$ cat src/rtl/mem_port_arbiter.sv
// Arbitrates the fetch and MEM stages onto one single-ported memory with a
// fixed read latency; one access is in flight at a time, round-robin on ties.
module mem_port_arbiter #(
  parameter int unsigned LATENCY = 2
) (
  input  logic        clk,
  input  logic        rst,
  input  logic        if_req,
  input  logic [31:0] if_addr,
  output logic        if_ready,
  output logic [31:0] if_rdata,
  input  logic        mem_req,
  input  logic        mem_we,
  input  logic [31:0] mem_addr,
  input  logic [31:0] mem_wdata,
  output logic        mem_ready,
  output logic [31:0] mem_rdata,
  output logic        ram_en,
  output logic        ram_we,
  output logic [31:0] ram_addr,
  output logic [31:0] ram_wdata,
  input  logic [31:0] ram_rdata,
  output logic        stall_if,
  output logic        stall_mem
);

  typedef enum logic [1:0] {
    IDLE     = 2'd0,
    BUSY_IF  = 2'd1,
    BUSY_MEM = 2'd2
  } state_t;

  typedef enum logic {
    GRANT_IF  = 1'b0,
    GRANT_MEM = 1'b1
  } grant_t;

  // Loaded at issue so that zero is reached exactly LATENCY cycles later.
  localparam logic [3:0] CNT_LOAD = 4'(LATENCY - 1);

  state_t     state;
  state_t     state_nxt;
  grant_t     last_grant;
  grant_t     last_grant_nxt;
  logic [3:0] cnt;
  logic [3:0] cnt_nxt;
  logic       grant_mem;

  always_ff @(posedge clk) begin
    if (rst) begin
      state      <= IDLE;
      cnt        <= '0;
      last_grant <= GRANT_IF;
    end else begin
      state      <= state_nxt;
      cnt        <= cnt_nxt;
      last_grant <= last_grant_nxt;
    end
  end

  always_comb begin
    state_nxt      = state;
    cnt_nxt        = cnt;
    last_grant_nxt = last_grant;
    ram_en         = 1'b0;
    ram_we         = 1'b0;
    ram_addr       = if_addr;
    ram_wdata      = mem_wdata;
    if_ready       = 1'b0;
    mem_ready      = 1'b0;
    if_rdata       = ram_rdata;
    mem_rdata      = ram_rdata;
    grant_mem      = mem_req && (!if_req || (last_grant == GRANT_IF));

    case (state)
      IDLE: begin
        if (if_req || mem_req) begin
          ram_en  = 1'b1;
          cnt_nxt = CNT_LOAD;
          if (grant_mem) begin
            ram_we         = mem_we;
            ram_addr       = mem_addr;
            state_nxt      = BUSY_MEM;
            last_grant_nxt = GRANT_MEM;
          end else begin
            state_nxt      = BUSY_IF;
            last_grant_nxt = GRANT_IF;
          end
        end
      end
      BUSY_IF: begin
        if (cnt == 4'd0) begin
          if_ready  = 1'b1;
          state_nxt = IDLE;
        end else begin
          cnt_nxt = cnt - 4'd1;
        end
      end
      BUSY_MEM: begin
        if (cnt == 4'd0) begin
          mem_ready = 1'b1;
          state_nxt = IDLE;
        end else begin
          cnt_nxt = cnt - 4'd1;
        end
      end
      default: state_nxt = IDLE;
    endcase

    // Reset is synchronous, so the registered state may still be busy during
    // the reset cycle; the strobes are masked here to abandon that access.
    if (rst) begin
      ram_en    = 1'b0;
      ram_we    = 1'b0;
      if_ready  = 1'b0;
      mem_ready = 1'b0;
    end

    stall_if  = if_req & ~if_ready;
    stall_mem = mem_req & ~mem_ready;
  end

endmodule
$ cat config.mk
export PLATFORM = ihp-sg13g2
export DESIGN_NAME = mem_port_arbiter
export DESIGN_NICKNAME = d
export VERILOG_FILES = /design/src/rtl/mem_port_arbiter.sv
export SDC_FILE = /design/constraint.sdc
export NUM_CORES = 1
export LEC_CHECK = 0
export BUFFER_PORTS_ARGS = -buffer_cell sg13g2_buf_2
export CELL_PAD_IN_SITES_DETAIL_PLACEMENT = 0
export CELL_PAD_IN_SITES_GLOBAL_PLACEMENT = 1
export CORE_MARGIN = 25
export CORE_UTILIZATION = 18
export CTS_CLUSTER_SIZE = 8
export DETAILED_ROUTE_END_ITERATION = 10
export HOLD_SLACK_MARGIN = 0.06
export PLACE_DENSITY_LB_ADDON = 0.1
export SYNTH_ARGS = -nofsm -noshare
export SYNTH_HDL_FRONTEND = slang
export SYNTH_SLANG_ARGS = --single-unit
$ cat constraint.sdc
create_clock -name clk -period 1.69 [get_ports clk]
set_input_delay 0.169 -clock clk [delete_from_list [all_inputs] [get_ports clk]]
set_output_delay 0.169 -clock clk [all_outputs]
set_load 0.01 [all_outputs]
==> results.yml, run 1 <==
global_route:
  use_metal4_pct: 0.330
  use_metal3_pct: 8.36
  grt_start_max_net_pins: 9
  grt_usage_pct: 3.90
  antenna_found_initial: 0
  grt_pass1_vias: 1342
  top_usage_layer: "Metal3"
  use_metal2_pct: 6.68
  grt_overflow: 0
  grt_pass1_wl_um: 10500
drt:
  drt_iter0_drc: 51
  dr_wl_metal4_um: 136
  vias: 1123
  ant_nets: 0
  wirelength_um: 7740
  dr_wl_metal3_um: 4560
  wl_metal2_um: 3050
  first_pass_iters: 4
  drt-vias-per-instance: 5.48
  post_drt_wl_per_cell_um: 37.8
  drc_errors: 0
hold_path:
  hold_path_class: "in -> reg"
cells_and_area:
  syn2layout_area_growth_pct: 11.0
  stdcell_area_um2: 2450
  layout_common_cells: "110 x buf_2, 33 x mux2_1"
  fillCellCount: 870
  drive_gt1_share_pct: 55.6
  final_core_util_pct: 21.0
  final_common_cell: "buf_2"
  nNetsFinal: 339
  n_antenna_cell: 0
clocking:
  root_buffer: "buf_4"
  clockBufferDepth: 2
  cts_made_buffers: 3
  insertion_delay_ns: 0.16
  cts_setup_buffers: 0
  path_clk_slew_ns: 0.03
  cts.sink_count: 7
  hold_buffers: 0
  cts_tree: "done"
  cts.repair.resized: 0
  h-tree-depth: 1
logic_synthesis:
  syn_inst: 185
  synth_area_um2: 2200
  yosysSeqAreaShare_pct: 15.6
  postSynthAreaPerCell_um2: 11.9
  synth_cell_types: 22
  synth_area_leaders: "buf_1 32%, mux2_1 27%, dfrbpq_1 16%, buf_16 6.2%, a21oi_1 2.9%"
  synth_top_cell_by_area: "buf_1"
  ys_ff_latch: 7
  synth_top_area_share_pct: 32.0
  ys.warnings.count: 1
sta:
  fmax_ghz: 0.665
  fin_crit_ns: 1.50
  clock_skew_ns: 0.00341
  drv_slew: 0
  grt_setup_unrepaired: "false"
  fin_crit_sh_pct: 89.0
  slew_headroom_pct: 86.3
  setup_viol: 0
  finalHoldViolCount: 0
  tns_ns: 0
  holdWs_ns: 0.162
  drv_fanout: 0
  tightest_slew_ns: 0.344
power_and_ir_drop:
  peakVddDrop_uv: 1160
  power.leakage_nw: 581
  total_power_w: 0.000652
  power.density_nw_per_um2: 266
floorplanning:
  start_util_pct: 18.9
  core_area_um2: 11600
  nWellTaps: 0
  die-height_um: 161
  num_rows: 28
  io_pins: 267
  die_area_um2: 25800
  die_x_um: 161
placement:
  post_dp_cell_area_um2: 2400
  globalplace.congestion: 0.614
  port_buffers: 106
  hpwl_um: 6970
worst_setup_path:
  worstSetupStartpointType: "flip-flop"
  required_ns: 1.52
  critPathKind: "reg -> out"
  end_kind: "output port"
  crit_fanout: 8
  arrival_ns: 1.34
status:
  status: "completed"
job:
  cap_violations: 0
[layer usage]
layer | up-vias | share of wire, %
Metal4 | 0 | 1.8
Metal2 | 525 | 39
Metal3 | 46 | 59
Metal5 | - | 0
Metal1 | 552 | -
[final timing paths]
path                              start                      end  slack (ns)  cells past startpoint
setup / recovery  state[1]$_SDFFE_PP0P_              ram_addr[7]        0.19                      5
hold / removal                      rst    state[0]$_SDFFE_PP0P_        0.16                      2
setup reg to reg  state[1]$_SDFFE_PP0P_  last_grant$_SDFFE_PP0P_        0.56                      4
hold reg to reg     cnt[3]$_SDFFE_PP0P_      cnt[3]$_SDFFE_PP0P_        0.32                      1
[cell usage after synthesis, drive strengths merged]
master	instances
inv	6
xnor2	1
nor3	4
or4	2
o21ai	3
nand3b	2
a21oi	7
nor4	1
mux2	33
nand2	3
nor2b	3
nand3	2
tiehi	1
buf	101
and4	2
a221oi	1
dfrbpq	7
or2	1
nor2	5
[kinds of logic (layout without fill, tap and decap cells)]
family / count (synthesis) / after routing / share of synthesized area (%)
flops: 7 / 7 / 15.6
buf+inv: 107 / 121 / 40.3
compound gates: 11 / 11 / 4.78
mux: 33 / 33 / 27.2
other cells: 1 / 7 / 0.329
xor+xnor: 1 / 1 / 0.659
simple gates: 25 / 25 / 11.2
[worst max-delay path: stages, from the launching register on]
cell and delay [ns]:
dfrbpq_1 0.24, nor2_2 0.13, nand3_1 0.33, buf_2 0.23
mux2_1 0.16, buf_2 0.09
[power by group]
group | total [W] | switching, W | internal (W)
combinational | 0.000297 | 0.000129 | 0.000168
clock | 0.000111 | 0.0000438 | 0.0000667
sequential | 0.000244 | 0.00000814 | 0.000236
[through the flow]
stage | worst slack, ns | instances
global route | 0.0173 | 205
detailed placement | 0.301 | 201
finish | 0.185 | 205
CTS | 0.112 | 205
floorplan | 0.739 | 191
global placement | 0.343 | 201
[final cells by class]
cell class	count	area (µm²)	share of cell area [%]
sequential	7	343	14.0
clock inverter	1	5.44	0.223
clock buffer	3	43.5	1.78
tie	7	50.8	2.08
inverter	6	32.7	1.34
multi-input combinational	70	965	39.5
timing repair buffer	111	1010	41.1
[state kept, by name, indices dropped and copies added, names as in the netlist]
register	count
state	2
cnt	4
last_grant	1
No activity file was read; power rests on OpenSTA's default activity.
==> run 2, diff against run 1 <==
--- a/config.mk
+++ b/config.mk
@@ -5,15 +5,17 @@
 export SDC_FILE = /design/constraint.sdc
 export NUM_CORES = 1
 export LEC_CHECK = 0
+export ABC_AREA = 1
 export BUFFER_PORTS_ARGS = -buffer_cell sg13g2_buf_2
 export CELL_PAD_IN_SITES_DETAIL_PLACEMENT = 0
 export CELL_PAD_IN_SITES_GLOBAL_PLACEMENT = 1
 export CORE_MARGIN = 25
-export CORE_UTILIZATION = 18
+export CORE_UTILIZATION = 17
 export CTS_CLUSTER_SIZE = 8
 export DETAILED_ROUTE_END_ITERATION = 10
 export HOLD_SLACK_MARGIN = 0.06
 export PLACE_DENSITY_LB_ADDON = 0.1
+export SKIP_CTS_REPAIR_TIMING = 1
 export SYNTH_ARGS = -nofsm -noshare
 export SYNTH_HDL_FRONTEND = slang
 export SYNTH_SLANG_ARGS = --single-unit
==> results.yml, run 2 <==
logic_synthesis:
  synth_top_area_share_pct: 30.5
  ys.warnings.count: 1
  synth_xor_area_share_pct: 0
  synth_simple_gate_area_share_pct: 22.0
  synthFlopType: "dfrbpq_1"
  yosysSeqAreaShare_pct: 14.9
  synth_compound_gate_area_share_pct: 16.7
  yosysMostFrequentCell: "buf_1"
  muxShareOfSynthArea_pct: 0
  synth_common_cells: "97 x buf_1, 46 x nand2_1, 40 x inv_1, 34 x o21ai_1"
  synth_area_um2: 2310
  synth_comb_area_leader: "buffers and inverters"
  synth_top_cell_by_area: "buf_1"
  syn_inst: 261
  synth_cell_types: 20
  postSynthAreaPerCell_um2: 8.84
  synth_area_leaders: "buf_1 31%, dfrbpq_1 15%, nand2_1 14%, o21ai_1 13%, inv_1 9.4%"
  ys_ff_latch: 7
worst_setup_path:
  arrival_ns: 1.20
  reg2reg_depth: 6
  crit_fanout: 8
  end_kind: "output port"
  worstSetupStartpointType: "flip-flop"
  required_ns: 1.52
  critPathKind: "reg -> out"
power_and_ir_drop:
  sw_frac_of_total_pct: 34.2
  seq_power_share_pct: 36.2
  p_int_w: 0.000463
  p_clk_share_pct: 15.9
  power_switching_w: 0.000241
  peakVddDrop_uv: 1810
  power.density_nw_per_um2: 270
  p_comb_share_pct: 48.0
  power.leakage_nw: 659
sta:
  setup_viol: 0
  slew_headroom_pct: 90.6
  drv_slew: 0
  grt_setup_unrepaired: "false"
  tightest_slew_ns: 0.236
  tns_ns: 0
  fmax_ghz: 0.729
  drv_fanout: 0
  clock_skew_ns: 0.00467
  finalHoldViolCount: 0
  fin_crit_ns: 1.37
  fin_crit_sh_pct: 81.1
  holdWs_ns: 0.146
drt:
  drt_iter0_drc: 36
  wirelength_um: 7410
  drc_errors: 0
  vias: 1314
  drt-vias-per-instance: 4.64
  first_pass_iters: 4
  ant_nets: 0
  post_drt_wl_per_cell_um: 26.2
clocking:
  h-tree-depth: 1
  cts.sink_count: 7
  clockBufferDepth: 2
  insertion_delay_ns: 0.17
  cts_made_buffers: 3
  cts_tree: "done"
  path_clk_slew_ns: 0.03
  root_buffer: "buf_4"
floorplanning:
  nWellTaps: 0
  core_area_um2: 13100
  start_util_pct: 17.6
  die-height_um: 167
  die_area_um2: 27700
  io_pins: 267
  num_rows: 30
  die_x_um: 167
cells_and_area:
  stdcell_area_um2: 2610
  final_common_cell: "buf_2"
  ff_latch_area_um2: 343
  largestRegisters: "cnt: 4 flops, state: 2 flops, last_grant: 1 flops"
  syn2layout_area_growth_pct: 13.1
  fillCellCount: 1006
  drive_gt1_share_pct: 40.6
  nNetsFinal: 417
  layout_common_cells: "107 x buf_2, 46 x nand2_1, 41 x inv_1"
  final_core_util_pct: 19.9
  multi_input_area_um2: 893
  largest_register_ff_count: 4
  n_antenna_cell: 0
  largest_register: "cnt"
global_route:
  antenna_found_initial: 0
  grt_start_max_net_pins: 9
  grt_pass1_wl_um: 10300
  grt_pass1_vias: 1394
  grt_usage_pct: 3.39
  grt_overflow: 0
placement:
  globalplace.congestion: 0.568
  hpwl_um: 6730
  port_buffers: 106
  post_dp_cell_area_um2: 2560
status:
  status: "completed"
job:
  cap_violations: 0
hold_path:
  whs_path_depth: 2
  hold_path_class: "in -> reg"
[run 2: through the flow]
step,cells,power [W],setup WS [ns]
global placement,279,0.000608,0.452
detailed placement,279,0.000602,0.428
floorplan,267,0.000520,0.772
finish,283,0.000705,0.319
CTS,283,0.000717,0.273
global route,283,0.000763,0.152
[run 2: power by group through the flow]
stage          clock network (W)  registers (W)  logic (W)
2_1_floorplan                  0       0.000254   0.000266
3_3_place_gp                   0       0.000258   0.000350
3_5_place_dp                   0       0.000258   0.000344
4_1_cts                 0.000116       0.000255   0.000345
5_1_grt                 0.000126       0.000257   0.000381
6_report                0.000112       0.000255   0.000338
[run 2: cell type report]
| class | instances | share of cell area (%) |
|---|---|---|
| clock inverters | 1 | 0.208 |
| flip-flops and latches | 7 | 13.1 |
| multi-input cells | 107 | 34.2 |
| inverters | 41 | 8.62 |
| repair buffers | 117 | 40.2 |
| tie cells | 7 | 1.95 |
| clock buffers | 3 | 1.67 |
[run 2: logic make-up after synthesis]
kind of cell / count (synthesis)
flops: 7
simple gates: 65
buf+inv: 146
other cells: 1
compound gates: 42
[run 2: final timing paths]
path	end	slack [ns]	from
setup / recovery	ram_addr[8]	0.32	state[1]$_SDFFE_PP0P_
hold / removal	cnt[0]$_SDFFE_PP0P_	0.15	rst
setup reg to reg	cnt[1]$_SDFFE_PP0P_	0.73	cnt[0]$_SDFFE_PP0P_
hold reg to reg	cnt[3]$_SDFFE_PP0P_	0.29	cnt[3]$_SDFFE_PP0P_
[run 2: layer usage]
layer / routed length [µm] / vias up / global-route usage [%] / share of wire (%)
Metal1: - / 732 / - / -
Metal2: 3900 / 562 / 7.69 / 53
Metal3: 3480 / 20 / 5.97 / 47
Metal4: 28 / 0 / 0.0796 / 0.38
Metal5: 0 / - / 0 / 0
[run 2: critical path, stage by stage, from the launching register on]
cell and delay, ns:
dfrbpq_1 0.20, nor2_1 0.13, nand2b_1 0.19, buf_4 0.14
buf_1 0.14, o21ai_1 0.12, buf_2 0.11
==> run 3, diff against run 2 <==
--- a/config.mk
+++ b/config.mk
@@ -10,7 +10,7 @@
 export CELL_PAD_IN_SITES_DETAIL_PLACEMENT = 0
 export CELL_PAD_IN_SITES_GLOBAL_PLACEMENT = 1
 export CORE_MARGIN = 25
-export CORE_UTILIZATION = 17
+export CORE_UTILIZATION = 16
 export CTS_CLUSTER_SIZE = 8
 export DETAILED_ROUTE_END_ITERATION = 10
 export HOLD_SLACK_MARGIN = 0.06
==> constraint.sdc (replaced) <==
create_clock -name clk -period 1.4 [get_ports clk]
set_input_delay 0.14 -clock clk [delete_from_list [all_inputs] [get_ports clk]]
set_output_delay 0.14 -clock clk [all_outputs]
set_load 0.01 [all_outputs]
==> results.yml, run 3 (synthesis gave the netlist of run 2 again) <==
drt:
  wirelength_um: 7560
  drt-vias-per-instance: 4.46
  ant_nets: 0
  drt_iter0_drc: 30
  post_drt_wl_per_cell_um: 25.6
  first_pass_iters: 4
  vias: 1315
  drc_errors: 0
sta:
  drv_slew: 0
  clock_skew_ns: 0.00184
  slew_headroom_pct: 90.1
  grt_setup_unrepaired: "false"
  fmax_ghz: 0.795
  tightest_slew_ns: 0.249
  fin_crit_sh_pct: 89.8
  holdWs_ns: 0.217
  drv_fanout: 0
  finalHoldViolCount: 0
  fin_crit_ns: 1.26
  setup_viol: 0
worst_setup_path:
  worstSetupStartpointType: "flip-flop"
  crit_fanout: 8
  end_kind: "output port"
  worstSetupStartpoint: "last_grant$_SDFFE_PP0P_"
  reg2reg_from: "cnt[0]$_SDFFE_PP0P_"
  slowest_stage: "dfrbpq_1"
  worstPathBufferInverterCount: 4
  arrival_ns: 1.12
  required_ns: 1.26
  critPathKind: "reg -> out"
  critPathTopFamily: "buffers and inverters"
  max_stage_delay_ns: 0.20
  path_cells: "a21o_1, nand2b_2, buf_4, buf_4, buf_2, nand2_1, o21ai_1, buf_2"
floorplanning:
  nWellTaps: 0
  start_util_pct: 16.5
  die-height_um: 170
  core_area_um2: 14000
  die_x_um: 170
  io_pins: 267
  num_rows: 31
  die_area_um2: 28900
clocking:
  cts_tree: "done"
  h-tree-depth: 1
  path_clk_slew_ns: 0.04
  cts_made_buffers: 3
  cts.sink_count: 7
  root_buffer: "buf_4"
  clockBufferDepth: 2
  insertion_delay_ns: 0.16
hold_path:
  hold_path_class: "in -> reg"
  hp-start: "rst"
power_and_ir_drop:
  peakVddDrop_uv: 1570
  p_comb_share_pct: 49.9
  power_switching_w: 0.000296
  sw_frac_of_total_pct: 33.7
  seq_power_share_pct: 35.1
  p_clk_share_pct: 15.0
  power.density_nw_per_um2: 321
  power.leakage_nw: 702
  p_int_w: 0.000582
cells_and_area:
  drive_gt1_share_pct: 41.4
  stdcell_count: 295
  nNetsFinal: 429
  syn2layout_area_growth_pct: 18.4
  largest_register: "cnt"
  n_antenna_cell: 0
  largest_register_ff_count: 4
  final_common_cell: "buf_2"
  largestRegisters: "cnt: 4 flops, state: 2 flops, last_grant: 1 flops"
  layout_common_cells: "109 x buf_2, 46 x nand2_1, 41 x inv_1"
global_route:
  grt_pass1_vias: 1365
  grt_start_max_net_pins: 9
  grt_overflow: 0
  grt_pass1_wl_um: 10400
  antenna_found_initial: 0
  grt_usage_pct: 3.35
placement:
  hpwl_um: 6910
  port_buffers: 106
  place_inst: 288
  globalplace.congestion: 0.593
status:
  status: "completed"
job:
  cap_violations: 0
-- run 3: path summary, 6_finish.rpt --
check	slack (ns)	end	depth (start not counted)
max	0.14	ram_addr[13]	8
min	0.22	cnt[3]$_SDFFE_PP0P_	4
max reg2reg	0.45	cnt[1]$_SDFFE_PP0P_	6
min reg2reg	0.28	cnt[3]$_SDFFE_PP0P_	2
-- run 3: cell type report --
class / count / area [µm²]
fill: 1102 / 11300
timing repair buffer: 129 / 1160
multi-input combinational: 107 / 902
sequential: 7 / 343
inverter: 41 / 225
tie: 7 / 50.8
clock buffer: 3 / 43.5
clock inverter: 1 / 5.44
-- run 3: tightest hold or removal path: cells and delay by family --
| family | cells | cell delay [ns] |
|---|---|---|
| simple gates | 1 | 0.04 |
| compound gates | 1 | 0.03 |
| buf+inv | 2 | 0.14 |
-- run 3: stage by stage --
| stage | util [%] | power (W) | setup slack (ns) | cell area [µm²] | setup TNS, ns |
|---|---|---|---|---|---|
| after detailed placement | 18.9 | 0.000749 | 0.148 | 2650 | 0 |
| final | 19.5 | 0.000878 | 0.143 | 2730 | 0 |
| after floorplan | - | 0.000628 | 0.511 | 2350 | 0 |
| after CTS | 19.2 | 0.000884 | -0.0245 | 2690 | -0.0900 |
| after global placement | 18.8 | 0.000756 | 0.214 | 2640 | 0 |
| after global routing | 19.5 | 0.000949 | 0.0252 | 2730 | 0 |
-- run 3: routing by layer --
metal | GRT usage, % | routed length, µm
Metal2 | 7.52 | 4020
Metal3 | 5.97 | 3530
Metal4 | 0.0782 | 15
Metal5 | 0 | 0
-- run 3: power by group through the flow --
stage	logic, W	registers [W]	clock network, W
final	0.000438	0.000308	0.000132
after global routing	0.000494	0.000311	0.000145
after CTS	0.000440	0.000308	0.000136
after detailed placement	0.000438	0.000311	0
after global placement	0.000444	0.000312	0
after floorplan	0.000321	0.000307	0
